==> src/rtl/seq_mult32_pkg.sv <==
// seq_mult32_pkg: shared state encoding and sizing for the sequential multiplier
package seq_mult32_pkg;
    typedef enum logic [1:0] {IDLE = 2'd0, RUN = 2'd1, DONE = 2'd2} state_t;
    localparam int WIDTH = 32;
    localparam int STEPS = 32;
endpackage

==> src/rtl/seq_mult32_if.sv <==
// seq_mult32_if: operand/product valid-ready bus of the sequential multiplier
interface seq_mult32_if;
    import seq_mult32_pkg::*;
    logic                 in_valid;
    logic                 in_ready;
    logic [WIDTH-1:0]     a;
    logic [WIDTH-1:0]     b;
    logic                 out_valid;
    logic                 out_ready;
    logic [2*WIDTH-1:0]   product;
    logic                 busy;
    modport master (output in_valid, a, b, out_ready, input in_ready, out_valid, product, busy);
    modport slave  (input in_valid, a, b, out_ready, output in_ready, out_valid, product, busy);
endinterface

==> src/rtl/seq_mult32_bcla32.sv <==
// bcla32: 32-bit adder built from eight 4-bit carry-lookahead blocks
module bcla32 (
    input  logic [31:0] a,
    input  logic [31:0] b,
    input  logic        cin,
    output logic [31:0] sum,
    output logic        cout
);
    logic [31:0] p;
    logic [31:0] g;
    logic [32:0] c;
    assign p    = a ^ b;
    assign g    = a & b;
    assign c[0] = cin;
    genvar i;
    for (i = 0; i < 8; i++) begin : g_blk
        localparam int K = 4 * i;
        assign c[K+1] = g[K] | (p[K] & c[K]);
        assign c[K+2] = g[K+1] | (p[K+1] & g[K]) | (p[K+1] & p[K] & c[K]);
        assign c[K+3] = g[K+2] | (p[K+2] & g[K+1]) | (p[K+2] & p[K+1] & g[K])
                      | (p[K+2] & p[K+1] & p[K] & c[K]);
        assign c[K+4] = g[K+3] | (p[K+3] & g[K+2]) | (p[K+3] & p[K+2] & g[K+1])
                      | (p[K+3] & p[K+2] & p[K+1] & g[K])
                      | (p[K+3] & p[K+2] & p[K+1] & p[K] & c[K]);
    end
    assign sum  = p ^ c[31:0];
    assign cout = c[32];
endmodule

==> src/rtl/seq_mult32.sv <==
// seq_mult32: unsigned 32x32->64 shift-and-add multiplier, one bcla32 add per cycle
module seq_mult32
    import seq_mult32_pkg::*;
#(
    parameter bit ZERO_SKIP = 1'b0
) (
    input logic         clk,
    input logic         rst_n,
    seq_mult32_if.slave bus
);
    state_t           state;
    state_t           state_nxt;
    logic [WIDTH-1:0] mcand;
    logic [WIDTH-1:0] acc_hi;
    logic [WIDTH-1:0] acc_lo;
    logic [WIDTH-1:0] addend;
    logic [WIDTH-1:0] sum;
    logic             cout;
    logic [5:0]       cnt;
    logic             accept;
    logic             zero;

    assign accept = bus.in_valid && state == IDLE;
    assign zero   = ZERO_SKIP && (bus.a == '0 || bus.b == '0);
    assign addend = acc_lo[0] ? mcand : '0;

    bcla32 u_add (
        .a   (acc_hi),
        .b   (addend),
        .cin (1'b0),
        .sum (sum),
        .cout(cout)
    );

    always_ff @(posedge clk or negedge rst_n)
        if (!rst_n) state <= IDLE;
        else        state <= state_nxt;

    always_comb begin
        state_nxt = IDLE;
        state_nxt = state == IDLE ? (accept ? (zero ? DONE : RUN) : IDLE)
                  : state == RUN  ? (cnt == 6'(STEPS - 1) ? DONE : RUN)
                  : state == DONE ? (bus.out_ready ? IDLE : DONE)
                  : IDLE;
    end

    // Skipped operations clear the accumulator so DONE presents zero.
    always_ff @(posedge clk or negedge rst_n)
        if (!rst_n) begin
            mcand  <= '0;
            acc_hi <= '0;
            acc_lo <= '0;
            cnt    <= '0;
        end else if (accept) begin
            mcand  <= bus.a;
            acc_hi <= '0;
            acc_lo <= zero ? '0 : bus.b;
            cnt    <= '0;
        end else if (state == RUN) begin
            {acc_hi, acc_lo} <= {cout, sum, acc_lo[WIDTH-1:1]};
            cnt              <= cnt + 6'd1;
        end

    assign bus.in_ready  = state == IDLE;
    assign bus.out_valid = state == DONE;
    assign bus.busy      = state != IDLE;
    assign bus.product   = state == DONE ? {acc_hi, acc_lo} : '0;
endmodule

==> src/flat_wrapper.sv <==
// flat-port wrapper written by rule: the top's interface ports become plain ports
module seq_mult32_flat import seq_mult32_pkg::*;
#(
    parameter bit ZERO_SKIP = 1'b0
)
  (clk, rst_n, bus_in_valid, bus_a, bus_b, bus_out_ready, bus_in_ready, bus_out_valid, bus_product, bus_busy);
  seq_mult32_if bus_i ();
  input logic clk;
  input logic rst_n;
  input wire logic [$bits(bus_i.in_valid)-1:0] bus_in_valid;
  input wire logic [$bits(bus_i.a)-1:0] bus_a;
  input wire logic [$bits(bus_i.b)-1:0] bus_b;
  input wire logic [$bits(bus_i.out_ready)-1:0] bus_out_ready;
  output wire logic [$bits(bus_i.in_ready)-1:0] bus_in_ready;
  output wire logic [$bits(bus_i.out_valid)-1:0] bus_out_valid;
  output wire logic [$bits(bus_i.product)-1:0] bus_product;
  output wire logic [$bits(bus_i.busy)-1:0] bus_busy;
  assign bus_i.in_valid = bus_in_valid;
  assign bus_i.a = bus_a;
  assign bus_i.b = bus_b;
  assign bus_i.out_ready = bus_out_ready;
  assign bus_in_ready = bus_i.in_ready;
  assign bus_out_valid = bus_i.out_valid;
  assign bus_product = bus_i.product;
  assign bus_busy = bus_i.busy;
  seq_mult32 #(.ZERO_SKIP(ZERO_SKIP)) u_core (.clk(clk), .rst_n(rst_n), .bus(bus_i));
endmodule
==> config.mk <==
export PLATFORM = asap7
export DESIGN_NAME = seq_mult32_flat
export DESIGN_NICKNAME = d
export VERILOG_FILES = /design/src/rtl/seq_mult32_pkg.sv /design/src/rtl/seq_mult32_if.sv /design/src/rtl/seq_mult32_bcla32.sv /design/src/rtl/seq_mult32.sv /design/src/flat_wrapper.sv
export SDC_FILE = /design/constraint.sdc
export NUM_CORES = 1
export LEC_CHECK = 0
export BUFFER_PORTS_ARGS = -buffer_cell BUFx4_ASAP7_75t_R
export CORE_UTILIZATION = 45
export CORNER = TC
export DETAILED_ROUTE_END_ITERATION = 12
export PLACE_DENSITY = 0.69
export SLEW_MARGIN = 0
export SYNTH_ARGS = -nofsm -noshare
export SYNTH_HDL_FRONTEND = slang
export SYNTH_SLANG_ARGS = --single-unit
==> constraint.sdc <==
# times in ps, capacitances in fF
create_clock -name clk -period 955 [get_ports clk]
set_input_delay 0 -clock clk [delete_from_list [all_inputs] [get_ports clk]]
set_output_delay 0 -clock clk [all_outputs]
set_load 1 [all_outputs]
### Word level (Yosys, flattened, before mapping)

Index checks and enable logic that the tools add are counted.

* divide/modulo/power cells: 0
* $lt $le $gt $ge: 0
* eq/ne operators: 3
* $add $sub $neg: 1
* multipliers: 0
* shift-type cells: 0
* reduce and logical (&&, ||, !) cells: 4
* muxes and demuxes: 14
* bitwise gates (word level): 200

Operators by type and width (count)
* $mux W32: 5
* $and A1 B1 Y1: 121
* $or A1 B1 Y1: 76
* $mux W64: 1
* $xor A32 B32 Y32: 2
* $and A32 B32 Y32: 1
* $mux W6: 2
* $mux W2: 5
* $add A6 B1 Y6 const B: 1
* $eq A6 B5 Y1 const B: 1
* $reduce_bool A2 Y1: 2
* $eq A2 B1 Y1 const B: 1
* $eq A2 B2 Y1 const B: 1
* $logic_not A2 Y1: 1
* $logic_and A1 B1 Y1: 1
* $mux W1: 1

* bits in latches: 0
* memory bits (writable): 0
* bits in read-only memories: 0
* word-level logic and storage cells: 227
* output and inout bits: 67
* memories kept: 0
* input bits: 68
* flip-flop bits (word level): 104

### Longest topological paths before layout

Gate-level depths: netlist (run 1).

* depth after elaboration: 23
* gate-level depth with buffers: 23
* mapped depth without buffers: 16

### Hierarchy

Synthesis (run 1) repeated with hierarchy kept, for this count alone.

* cell total of the unflattened synthesis: 721
* area, all modules: 97.905 µm²

Modules (own cells, without submodules)
* seq_mult32: sequential area each 39.424 µm², instances 1, cells each 536, area an instance 75.831 µm²
* bcla32: sequential area each 0.000 µm², instances 1, cells each 185, area an instance 22.074 µm²

### Worst setup path before layout (run 1)

OpenSTA, ideal clock, no wires.

* kind: register to register
* start: register u_core.acc_lo[0]
* end: register u_core.acc_hi[22]
* required time: 926.7 ps
* clock period less this slack: 721.9 ps
* data arrival time: 693.6 ps
* setup time: 28.3 ps
* cell stages (with the launch flop): 24
* setup slack: 233.1 ps
* buffers on the path: 7
* cell sequence: DFFASRHQNx1 BUFx6f BUFx3 BUFx3 BUFx2 BUFx2 OR3x1 INVx1 FAx1 NOR3x1 AO221x2 AOI221x1 AO31x2 OA211x2 BUFx6f OA222x2 BUFx6f AO21x1 FAx1 INVx1 FAx1 FAx1 XNOR2x2 OAI21x1

* word-level cells in the longest chain between the ends: 19
* elaborated cells on any way between the ends: 66
* classes of those cells: 3 x mux; 63 x bitwise

Ends and longest elaborated chain
* start: declaration: line seq_mult32.sv:15 `logic [WIDTH-1:0] acc_lo;`
* start signal: assignment: line seq_mult32.sv:57 `acc_lo <= zero ? '0 : bus.b;`
* start signal: assignment: line seq_mult32.sv:60 `{acc_hi, acc_lo} <= {cout, sum, acc_lo[WIDTH-1:1]};`
* $mux W32 *: line seq_mult32.sv:25 `assign addend = acc_lo[0] ? mcand : '0;`
* $xor A32 B32 Y32 / $and A32 B32 Y32 (equally long branches): line seq_mult32_bcla32.sv:12, seq_mult32_bcla32.sv:13
* $and A1 B1 Y1 (on tied branches)
* $or A1 B1 Y1 (tied with other cells): line seq_mult32_bcla32.sv:22 `assign c[K+4] = g[K+3] | (p[K+3] & g[K+2]) | (p[K+3] & p[K+2] & g[K+1])`
* $or A1 B1 Y1 / $and A1 B1 Y1 (equally long branches): line seq_mult32_bcla32.sv:22, seq_mult32_bcla32.sv:23
* $or A1 B1 Y1: line seq_mult32_bcla32.sv:23 `| (p[K+3] & p[K+2] & p[K+1] & g[K])`
* $and A1 B1 Y1: line seq_mult32_bcla32.sv:24 `| (p[K+3] & p[K+2] & p[K+1] & p[K] & c[K]);`
* $or A1 B1 Y1: line seq_mult32_bcla32.sv:24
* (+3 left out)
* $or A1 B1 Y1: line seq_mult32_bcla32.sv:24
* $and A1 B1 Y1: line seq_mult32_bcla32.sv:24
* $or A1 B1 Y1: line seq_mult32_bcla32.sv:24
* $and A1 B1 Y1: line seq_mult32_bcla32.sv:21 `| (p[K+2] & p[K+1] & p[K] & c[K]);`
* $or A1 B1 Y1: line seq_mult32_bcla32.sv:21
* $xor A32 B32 Y32 *: line seq_mult32_bcla32.sv:26 `assign sum = p ^ c[31:0];`
* $mux W32 *: line seq_mult32.sv:59 `end else if (state == RUN) begin`
* $mux W32 *: line seq_mult32.sv:54 `end else if (accept) begin`
* end signal: assignment: line seq_mult32.sv:60
* end: declaration: line seq_mult32.sv:14 `logic [WIDTH-1:0] acc_hi;`

Mark *: on every way between the ends. The rest lies on a longest branch, timed or not. The select of a mux whose other input is x is not followed.
A chain may end at the register's enable or synchronous reset.

### Worst setup path in the final report (run 1)

Ends and elaborated chain as after synthesis.

==> run metrics, run 1 <==
routed wire length 2150 microns; Startpoint Class flip-flop; CP startpoint u_core.acc_lo[0]; I/O pins 135; Compound-Gate Fraction of Synth Area 22.0%; #FFs+latches synth 104; Starting Density 45.5%; Post-CTS Resized 0; Layout Nets 1138; CORE AREA 213 sq um; Area Growth Syn to Fin 31.6%; clock skew 5.62 ps; Row Count 54; ratio of cells with drive above 1 in the final layout 39.9%; Final HPWL DP 1350 microns; flop2flop setup slack 281 ps; CTS root buffer BUFx4; Peak VDD IR 2500 uV; cells along the critical path BUFx3 -> NOR2x1 -> FAx1 -> NOR3x1 -> AO221x2 -> AOI221x1 -> AO31x2 -> OA211x2 -> OA222x2 -> AO21x1 -> FAx1 -> INVx1 -> FAx1 -> FAx1 -> XNOR2x2 -> OAI21x1; Seq. cell area 39.4 sq um; CP arrival 720 ps; most frequent cells in the layout BUFx2, BUFx4, DFFASRHQNx1, TIEHIx1, NOR2x1; Multi-input gate area 49.8 sq um; Post-Syn Area per Cell 0.141 sq um; Top FF cell, synth DFFASRHQNx1; total global routing overflow 0; leading cell type in the layout, fill and taps excluded BUFx2; H-tree levels 3; min-delay worst type primary input to flip-flop; Final Hold Violating Endpoints 0; vias 7773; Final Max Slew Viols 95; PwrDens 6760 nW/um^2; routed vias/inst 6.69; Final setup violation count 0; Skew-Pair Late Insertion Delay 68 ps; pin count of the biggest net entering global routing 131; XOR/XNOR Fraction of Synth Area 4.79%; simple-gate share of the synthesized area 19.2%; Rel. slew slack -58.3%; Overall Global Routing Usage 9.50%; Routed Antenna Nets 0; drt drc 0; violated checks slew limit; DR iter-0 viols 220; CP Class flip-flop to flip-flop; CP Capture Type flip-flop; leak pwr 0.0954 uW; worst r2r dst u_core.acc_hi[22]; port bufs 134; cell repeated most along the worst path FAx1; launching point of the worst reg2reg path u_core.acc_lo[0]; Cells after Synth 687; main combinational cell family by area after synthesis compound AO/OA/AOI/OAI gates; diode count 0; DIE WIDTH 16.7 microns; Fill cells 1168; unrepaired setup endpoints after global routing no; CP peak stage delay 72 ps; CTS tree done; yosys warns 1; CP max stage cell BUFx3; drt pass-1 iters 5; Util after Layout 59.8%; synthesized cell area 97.0 sq um; maxcap violations 0; sequential cell area fraction in the yosys report 40.6%; crit path time final 674 ps; clk slew on worst S/H paths 32 ps; global-route wire length before repair 3510 microns; Num CTS Buffers 9; status finished with violations; Reg2Reg Depth 16; Num Clock Sinks 104; fmax 1480 MHz; CP endpoint u_core.acc_hi[22]; worst-case clock buffer depth 2; Die Ht 16.7 microns; fin crit share 70.6%; slew of the pin with the lowest slew margin 507 ps; die area 278 sq um; vias in the first global route 7239; Post-synth ARST share 100%; Unique masters post-synth 42; WL per Instance 1.85 microns; crit path max fanout 51; Adder-Cell Fraction of Synth Area 5.29%; Setup TNS Final 0 ps; WP data required 1001 ps; Routability Congestion 0.536
-- flip-flops by register name, indices dropped and copies added, names as in the netlist --
signal         cells
u_core.acc_hi     32
u_core.acc_lo     32
u_core.cnt         6
u_core.mcand      32
u_core.state       2
-- synth_stat cells, types with 4 or more instances --
| cell type | number | area share (%) |
|---|---|---|
| AND2x2 | 5 | 0.45 |
| AND3x1 | 44 | 4.0 |
| AO21x1 | 79 | 7.1 |
| AO221x1 | 4 | 0.60 |
| AO32x1 | 33 | 4.0 |
| BUFx2 | 50 | 3.8 |
| BUFx6f | 5 | 0.75 |
| DFFASRHQNx1 | 104 | 41 |
| FAx1 | 20 | 4.2 |
| INVx1 | 58 | 2.6 |
| MAJx2 | 8 | 1.1 |
| NAND2x1 | 14 | 1.3 |
| NOR2x1 | 80 | 7.2 |
| OA21x2 | 19 | 2.0 |
| OA22x2 | 4 | 0.60 |
| OAI21x1 | 41 | 4.9 |
| OR2x2 | 21 | 1.9 |
| OR3x1 | 37 | 3.3 |
| XNOR2x2 | 25 | 4.1 |
| XOR2x2 | 4 | 0.66 |
-- worst min-delay path by stage --
stage,startpoint,endpoint,slack (ps),cells past startpoint
detailed placement,rst_n,u_core.acc_lo[7],17,1
finish,bus_a[15],u_core.mcand[15],5,5
floorplan,rst_n,u_core.acc_hi[0],-21,0
CTS,bus_b[6],u_core.acc_lo[6],2,5
global route,bus_a[16],u_core.mcand[16],0.5,5
global placement,rst_n,u_core.acc_lo[6],17,1
-- worst max-delay path: cells and delay by family (launching register included) --
kind | cells | cell delay [ps]
xor gates and xnor gates | 1 | 43
buffers and inverters | 2 | 94
and+or+nand+nor | 2 | 76
adders and majority gates | 4 | 144
DFF | 1 | 59
AOI/OAI and AO/OA | 7 | 220
-- layer usage --
metal | track usage (%) | up-vias | wire (microns) | share of wire [%]
M7 | 0 | - | 0 | 0
M6 | 0 | 0 | 0 | 0
M5 | 2.73 | 0 | 73 | 3.4
M4 | 2.04 | 91 | 188 | 8.7
M3 | 18.9 | 464 | 1070 | 50
M2 | 22.8 | 4300 | 818 | 38
M1 | - | 2918 | - | -
-- power by group --
part | leakage (uW) | internal [uW] | switching, uW | total, uW
combinational | 0.0756 | 264 | 233 | 497
sequential | 0.0180 | 225 | 74.5 | 299
clock | 0.00182 | 23.9 | 43.9 | 67.8
-- through the flow --
stage	instance area [sq um]	setup WS [ps]	std cells	hold slack (ps)	power (uW)
after floorplan	102	233	790	-21.2	732
after global placement	114	297	978	17.1	760
after detailed placement	114	291	978	16.9	765
after CTS	128	283	1160	2.07	862
after global routing	128	254	1162	0.539	897
final	128	281	1162	5.10	864
-- layout make-up --
| type | count | share of cell area (%) |
|---|---|---|
| clock buffer | 11 | 0.913 |
| clock inverter | 4 | 0.285 |
| inverter | 59 | 2.03 |
| multi-input combinational | 462 | 39.0 |
| sequential | 104 | 30.9 |
| tap | 108 | 2.47 |
| tie | 104 | 3.56 |
| timing repair buffer | 310 | 20.9 |
-- repair_timing --
action / CTS / global route
setup buffers: 0 / 0
hold buffers: 167 / 2
hold endpoints to repair: 98 / 2
-- kinds of logic after synthesis --
logic type | count (synthesis)
and+or+nand+nor | 209
DFF | 104
xor gates and xnor gates | 29
adders and majority gates | 28
other | 1
AOI/OAI and AO/OA | 196
buffers and inverters | 120
Note: power is estimated with default switching activity, not from simulation.
==> run 2, diff against run 1 <==
==> constraint.sdc (replaced) <==
# times in ps, capacitances in fF
create_clock -name clk -period 700 [get_ports clk]
set_input_delay 0 -clock clk [delete_from_list [all_inputs] [get_ports clk]]
set_output_delay 0 -clock clk [all_outputs]
set_load 1 [all_outputs]
==> run 2 against run 1 <==
Effect of this change: the flow finishes with violations (hold timing); first-iteration DRC count decreased by 16%; sequential power grew 37%; via count up 0.42%; sequential share of layout area decreased by 0.27 points; clock power grew 47%; register-to-register slack lost 170 ps; final cell count is 1.1% higher; global-route usage is essentially flat; largest power group unchanged; highest routed layer unchanged.
==> run metrics, run 2 (same netlist as run 1, synthesis figures left out) <==
status finished with violations; violated checks hold timing; CP Capture Type flip-flop; crit path max fanout 32; Routability Congestion 0.540; die area 278 sq um; pin count of the biggest net entering global routing 131; Row Count 54; DIE WIDTH 16.7 microns; CTS tree done; CORE AREA 213 sq um; Final Max Slew Viols 0; Post-CTS Setup Bufs 0; I/O pins 135; drt pass-1 iters 4; diode count 0; drt drc 0; Routed Antenna Nets 0; unrepaired setup endpoints after global routing no; flop2flop setup slack 113 ps; WL per Instance 1.85 microns; most frequent cells in the layout BUFx2, BUFx4, DFFASRHQNx1, TIEHIx1, NOR2x1; global-route wire length before repair 3520 microns; Setup TNS Final 0 ps; Skew-Pair Late Insertion Delay 69 ps; total power 1180 uW; Util after Layout 60.4%; post-route worst setup slack 113 ps; H-tree levels 3; Num CTS Buffers 9; Startpoint Class flip-flop; Overall Global Routing Usage 9.53%; setup slack after placement 113 ps; leading cell type in the layout, fill and taps excluded BUFx2; slew of the pin with the lowest slew margin 287 ps; Starting Density 45.5%; fmax 1700 MHz; CP Class flip-flop to flip-flop; leak pwr 0.0966 uW; WP data required 749 ps; PwrDens 9190 nW/um^2; min-delay worst type primary input to asynchronous set/reset pin; Die Ht 16.7 microns; Final Hold Violating Endpoints 3; total global routing overflow 0; largest registers u_core.acc_hi: 32 flops, u_core.acc_lo: 32 flops, u_core.mcand: 32 flops; Final HPWL DP 1360 microns; Peak VDD IR 2470 uV; routed wire length 2180 microns; vias in the first global route 7344; maxcap violations 0; DR iter-0 viols 184; Area Growth Syn to Fin 32.8%; Rel. slew slack 10.3%; Post-CTS Resized 0; vias 7806; Final setup violation count 0; WHS -0.494 ps; routed vias/inst 6.64; Layout Nets 1150; ratio of cells with drive above 1 in the final layout 40.7%; fin crit share 83.8%; crit path time final 587 ps; CTS root buffer BUFx4; port bufs 134; CP arrival 636 ps; clk slew on worst S/H paths 30 ps; worst-case clock buffer depth 2; clock skew 5.70 ps; Num Clock Sinks 104
run 2: metrics by stage:
step / instances / area [sq um]
after detailed placement: 980 / 114
after CTS: 1162 / 128
after floorplan: 790 / 102
after global routing: 1175 / 129
after global placement: 980 / 114
final: 1175 / 129
run 2: path summary, 6_finish.rpt:
check / startpoint / end / depth (start not counted)
min in group clk: bus_b[13] / u_core.acc_lo[13] / 5
setup reg to reg: u_core.acc_lo[0] / u_core.acc_hi[18] / 14
max in group asynchronous: rst_n / u_core.mcand[9] / 3
setup / recovery: u_core.acc_lo[0] / u_core.acc_hi[18] / 14
hold reg to reg: u_core.cnt[5] / u_core.cnt[5] / 1
hold / removal: rst_n / u_core.acc_lo[30] / 3
run 2: final cells by class:
cell class,instances,area [sq um]
fill,1127,84.5
sequential,104,39.4
tie,104,4.55
clock buffer,11,1.30
multi-input combinational,462,49.8
tap,108,3.15
inverter,59,2.60
timing repair buffer,322,27.6
clock inverter,5,0.467
run 2: repair_timing:
action                     in CTS  in global routing
setup endpoints to repair       0                  0
hold endpoints to repair      112                 13
hold buffers                  166                 13
run 2: layer usage:
layer  track usage (%)  vias to the layer above  wire [microns]  share of wire (%)
M2                22.6                     4289             811                 37
M1                   -                     2942               -                  -
M3                19.0                      491            1080                 50
M5                2.73                        0              75                3.4
M4                2.35                       84             207                9.5
M6                   0                        0               0                  0
M7                   0                        -               0                  0
run 2: critical path, stage by stage, from the launching register on:
cell and delay (ps):
DFFASRHQNx1 77, BUFx3 54, INVx2 49, AO221x2 50, AOI221x1 21, AO31x2 30, OA211x2 38, OA222x2 40
FAx1 26, INVx1 22, FAx1 39, FAx1 34, XNOR2x2 36, XNOR2x2 35, OAI21x1 11
run 2: where the power goes:
group | leakage, uW | internal, uW | switching [uW]
clock network | 0.00218 | 38.0 | 62.5
registers | 0.0180 | 307 | 102
logic | 0.0765 | 359 | 317
==> run 3, diff against run 2 <==
--- a/config.mk
+++ b/config.mk
@@ -9,7 +9,7 @@
 export CORE_UTILIZATION = 45
 export CORNER = TC
 export DETAILED_ROUTE_END_ITERATION = 12
-export PLACE_DENSITY = 0.69
+export PLACE_DENSITY = 0.71
 export SLEW_MARGIN = 0
 export SYNTH_ARGS = -nofsm -noshare
 export SYNTH_HDL_FRONTEND = slang
==> constraint.sdc (replaced) <==
# times in ps, capacitances in fF
create_clock -name clk -period 530 [get_ports clk]
set_input_delay 0 -clock clk [delete_from_list [all_inputs] [get_ports clk]]
set_output_delay 0 -clock clk [all_outputs]
set_load 1 [all_outputs]
==> run 3 against run 2 <==
Effect of this change: the flow finishes with violations (setup timing); power rose by 35%; critical path depth rose by 2; clock-buffer cell count did not move; sequential share of layout area fell by 0.29 points; critical endpoint is now u_core.acc_hi[22].
==> run metrics, run 3 (same netlist as run 1, synthesis figures left out) <==
worst-case clock buffer depth 2; worst r2r dst u_core.acc_hi[22]; Final Hold Violating Endpoints 0; CP Capture Type flip-flop; CP peak stage delay 63 ps; Startpoint Class flip-flop; clock skew 5.13 ps; slew of the pin with the lowest slew margin 249 ps; final instance area 130 sq um; PwrDens 12300 nW/um^2; CTS tree done; H-tree levels 3; drt drc 0; routed wire length 2170 microns; Worst Hold Depth 5; flop2flop setup slack -20 ps; ratio of cells with drive above 1 in the final layout 41.5%; port bufs 134; total global routing overflow 0; leak pwr 0.0989 uW; global-route wire length before repair 3580 microns; Routed Antenna Nets 0; Overall Global Routing Usage 9.62%; Skew-Pair Late Insertion Delay 68 ps; Layout Nets 1161; vias 7910; leading cell type in the layout, fill and taps excluded BUFx2; non-filler cells, final 1186; Num Clock Sinks 104; DIE WIDTH 16.7 microns; Starting Density 45.5%; Num CTS Buffers 9; Final HPWL DP 1410 microns; total power 1600 uW; I/O pins 135; CP delay by family, top compound AO/OA/AOI/OAI gates; cell repeated most along the worst path FAx1; placed instance area 115 sq um; DR iter-0 viols 192; maxcap violations 0; Inst Count DP 995; fmax 1820 MHz; CP startpoint u_core.acc_lo[0]; CTS root buffer BUFx4; Rel. slew slack 22.2%; setup slack after placement -25.3 ps; CP max stage cell DFFASRHQNx1; Final Max Slew Viols 0; routed vias/inst 6.67; Die Ht 16.7 microns; Area Growth Syn to Fin 34.1%; cells along the critical path BUFx3 -> NOR2x2 -> FAx1 -> AOI221x1 -> AO221x2 -> AOI221x1 -> AO31x2 -> OA211x2 -> OA222x2 -> AO21x2 -> FAx1 -> INVx1 -> FAx1 -> FAx1 -> XNOR2x2 -> OAI21x1; violated checks setup timing; CP Class flip-flop to flip-flop; Reg2Reg Depth 16; status finished with violations; CP endpoint u_core.acc_hi[22]; unrepaired setup endpoints after global routing yes; min-delay worst type primary input to flip-flop; Row Count 54; die area 278 sq um; pin count of the biggest net entering global routing 131; WP data required 578 ps; crit path time final 550 ps; clk slew on worst S/H paths 32 ps; Final setup violation count 4; Worst path depth 16; CP arrival 598 ps; post-route worst setup slack -20.2 ps; drt pass-1 iters 4; diode count 0; most frequent cells in the layout BUFx2, BUFx4, DFFASRHQNx1, TIEHIx1, NOR2x1; crit path max fanout 4; launching point of the worst reg2reg path u_core.acc_lo[0]; fin crit share 104%; Peak VDD IR 4220 uV; WL per Instance 1.83 microns; CP Buf/Inv Count 2; largest registers u_core.acc_hi: 32 flops, u_core.acc_lo: 32 flops, u_core.mcand: 32 flops; vias in the first global route 7460; Routability Congestion 0.549; CORE AREA 213 sq um; Fill cells 1143
run 3: report_power, final:
group	total, uW	leakage [uW]	switching (uW)	internal (uW)
logic	925	0.0787	431	494
registers	538	0.0180	133	405
clock network	133	0.00218	82.8	50.2
total	1600	0.0989	648	949
run 3: worst min-delay path by stage:
stage / start / to / slack [ps]
floorplan: rst_n / u_core.acc_hi[0] / -21
global placement: bus_out_ready / u_core.state[1] / 19
detailed placement: bus_out_ready / u_core.state[1] / 19
CTS: bus_b[15] / u_core.acc_lo[15] / 1
global route: bus_b[9] / u_core.acc_lo[9] / 0.06
finish: bus_b[9] / u_core.acc_lo[9] / 4
run 3: layer usage:
| metal | up-vias | track usage [%] | routed length [microns] |
|---|---|---|---|
| M1 | 2964 | - | - |
| M2 | 4387 | 23.4 | 815 |
| M3 | 473 | 19.2 | 1070 |
| M4 | 86 | 2.05 | 209 |
| M5 | 0 | 2.56 | 74 |
| M6 | 0 | 0 | 0 |
| M7 | - | 0 | 0 |
run 3: final cells by class:
type	instances	area, sq um	area share [%]
clock buffer	11	1.30	0.998
clock inverter	5	0.467	0.359
inverter	59	2.60	2.00
multi-input combinational	462	49.8	38.3
sequential	104	39.4	30.3
tap	108	3.15	2.42
tie	104	4.55	3.50
timing repair buffer	333	28.7	22.1
run 3: metrics by stage:
| step | setup TNS [ps] | hold WS (ps) | util, % |
|---|---|---|---|
| 3_5_place_dp | -83.6 | 18.8 | 54.1 |
| 6_report | -63.4 | 4.15 | 61.0 |
| 3_3_place_gp | -52.6 | 18.7 | 54.1 |
| 4_1_cts | -67.7 | 1.04 | 60.7 |
| 2_1_floorplan | -1436 | -21.2 | - |
| 5_1_grt | -286 | 0.0574 | 61.0 |
run 3: worst min-delay path: cells and delay by family:
kind | cells | cell delay, ps
AO/OA/AOI/OAI | 2 | 36
buffers and inverters | 3 | 56
run 3: what timing repair did:
item	CTS	global route
hold buffers	168	4
setup endpoints to repair	5	13
pin swaps	10	17
setup buffers	1	2
hold endpoints to repair	132	4
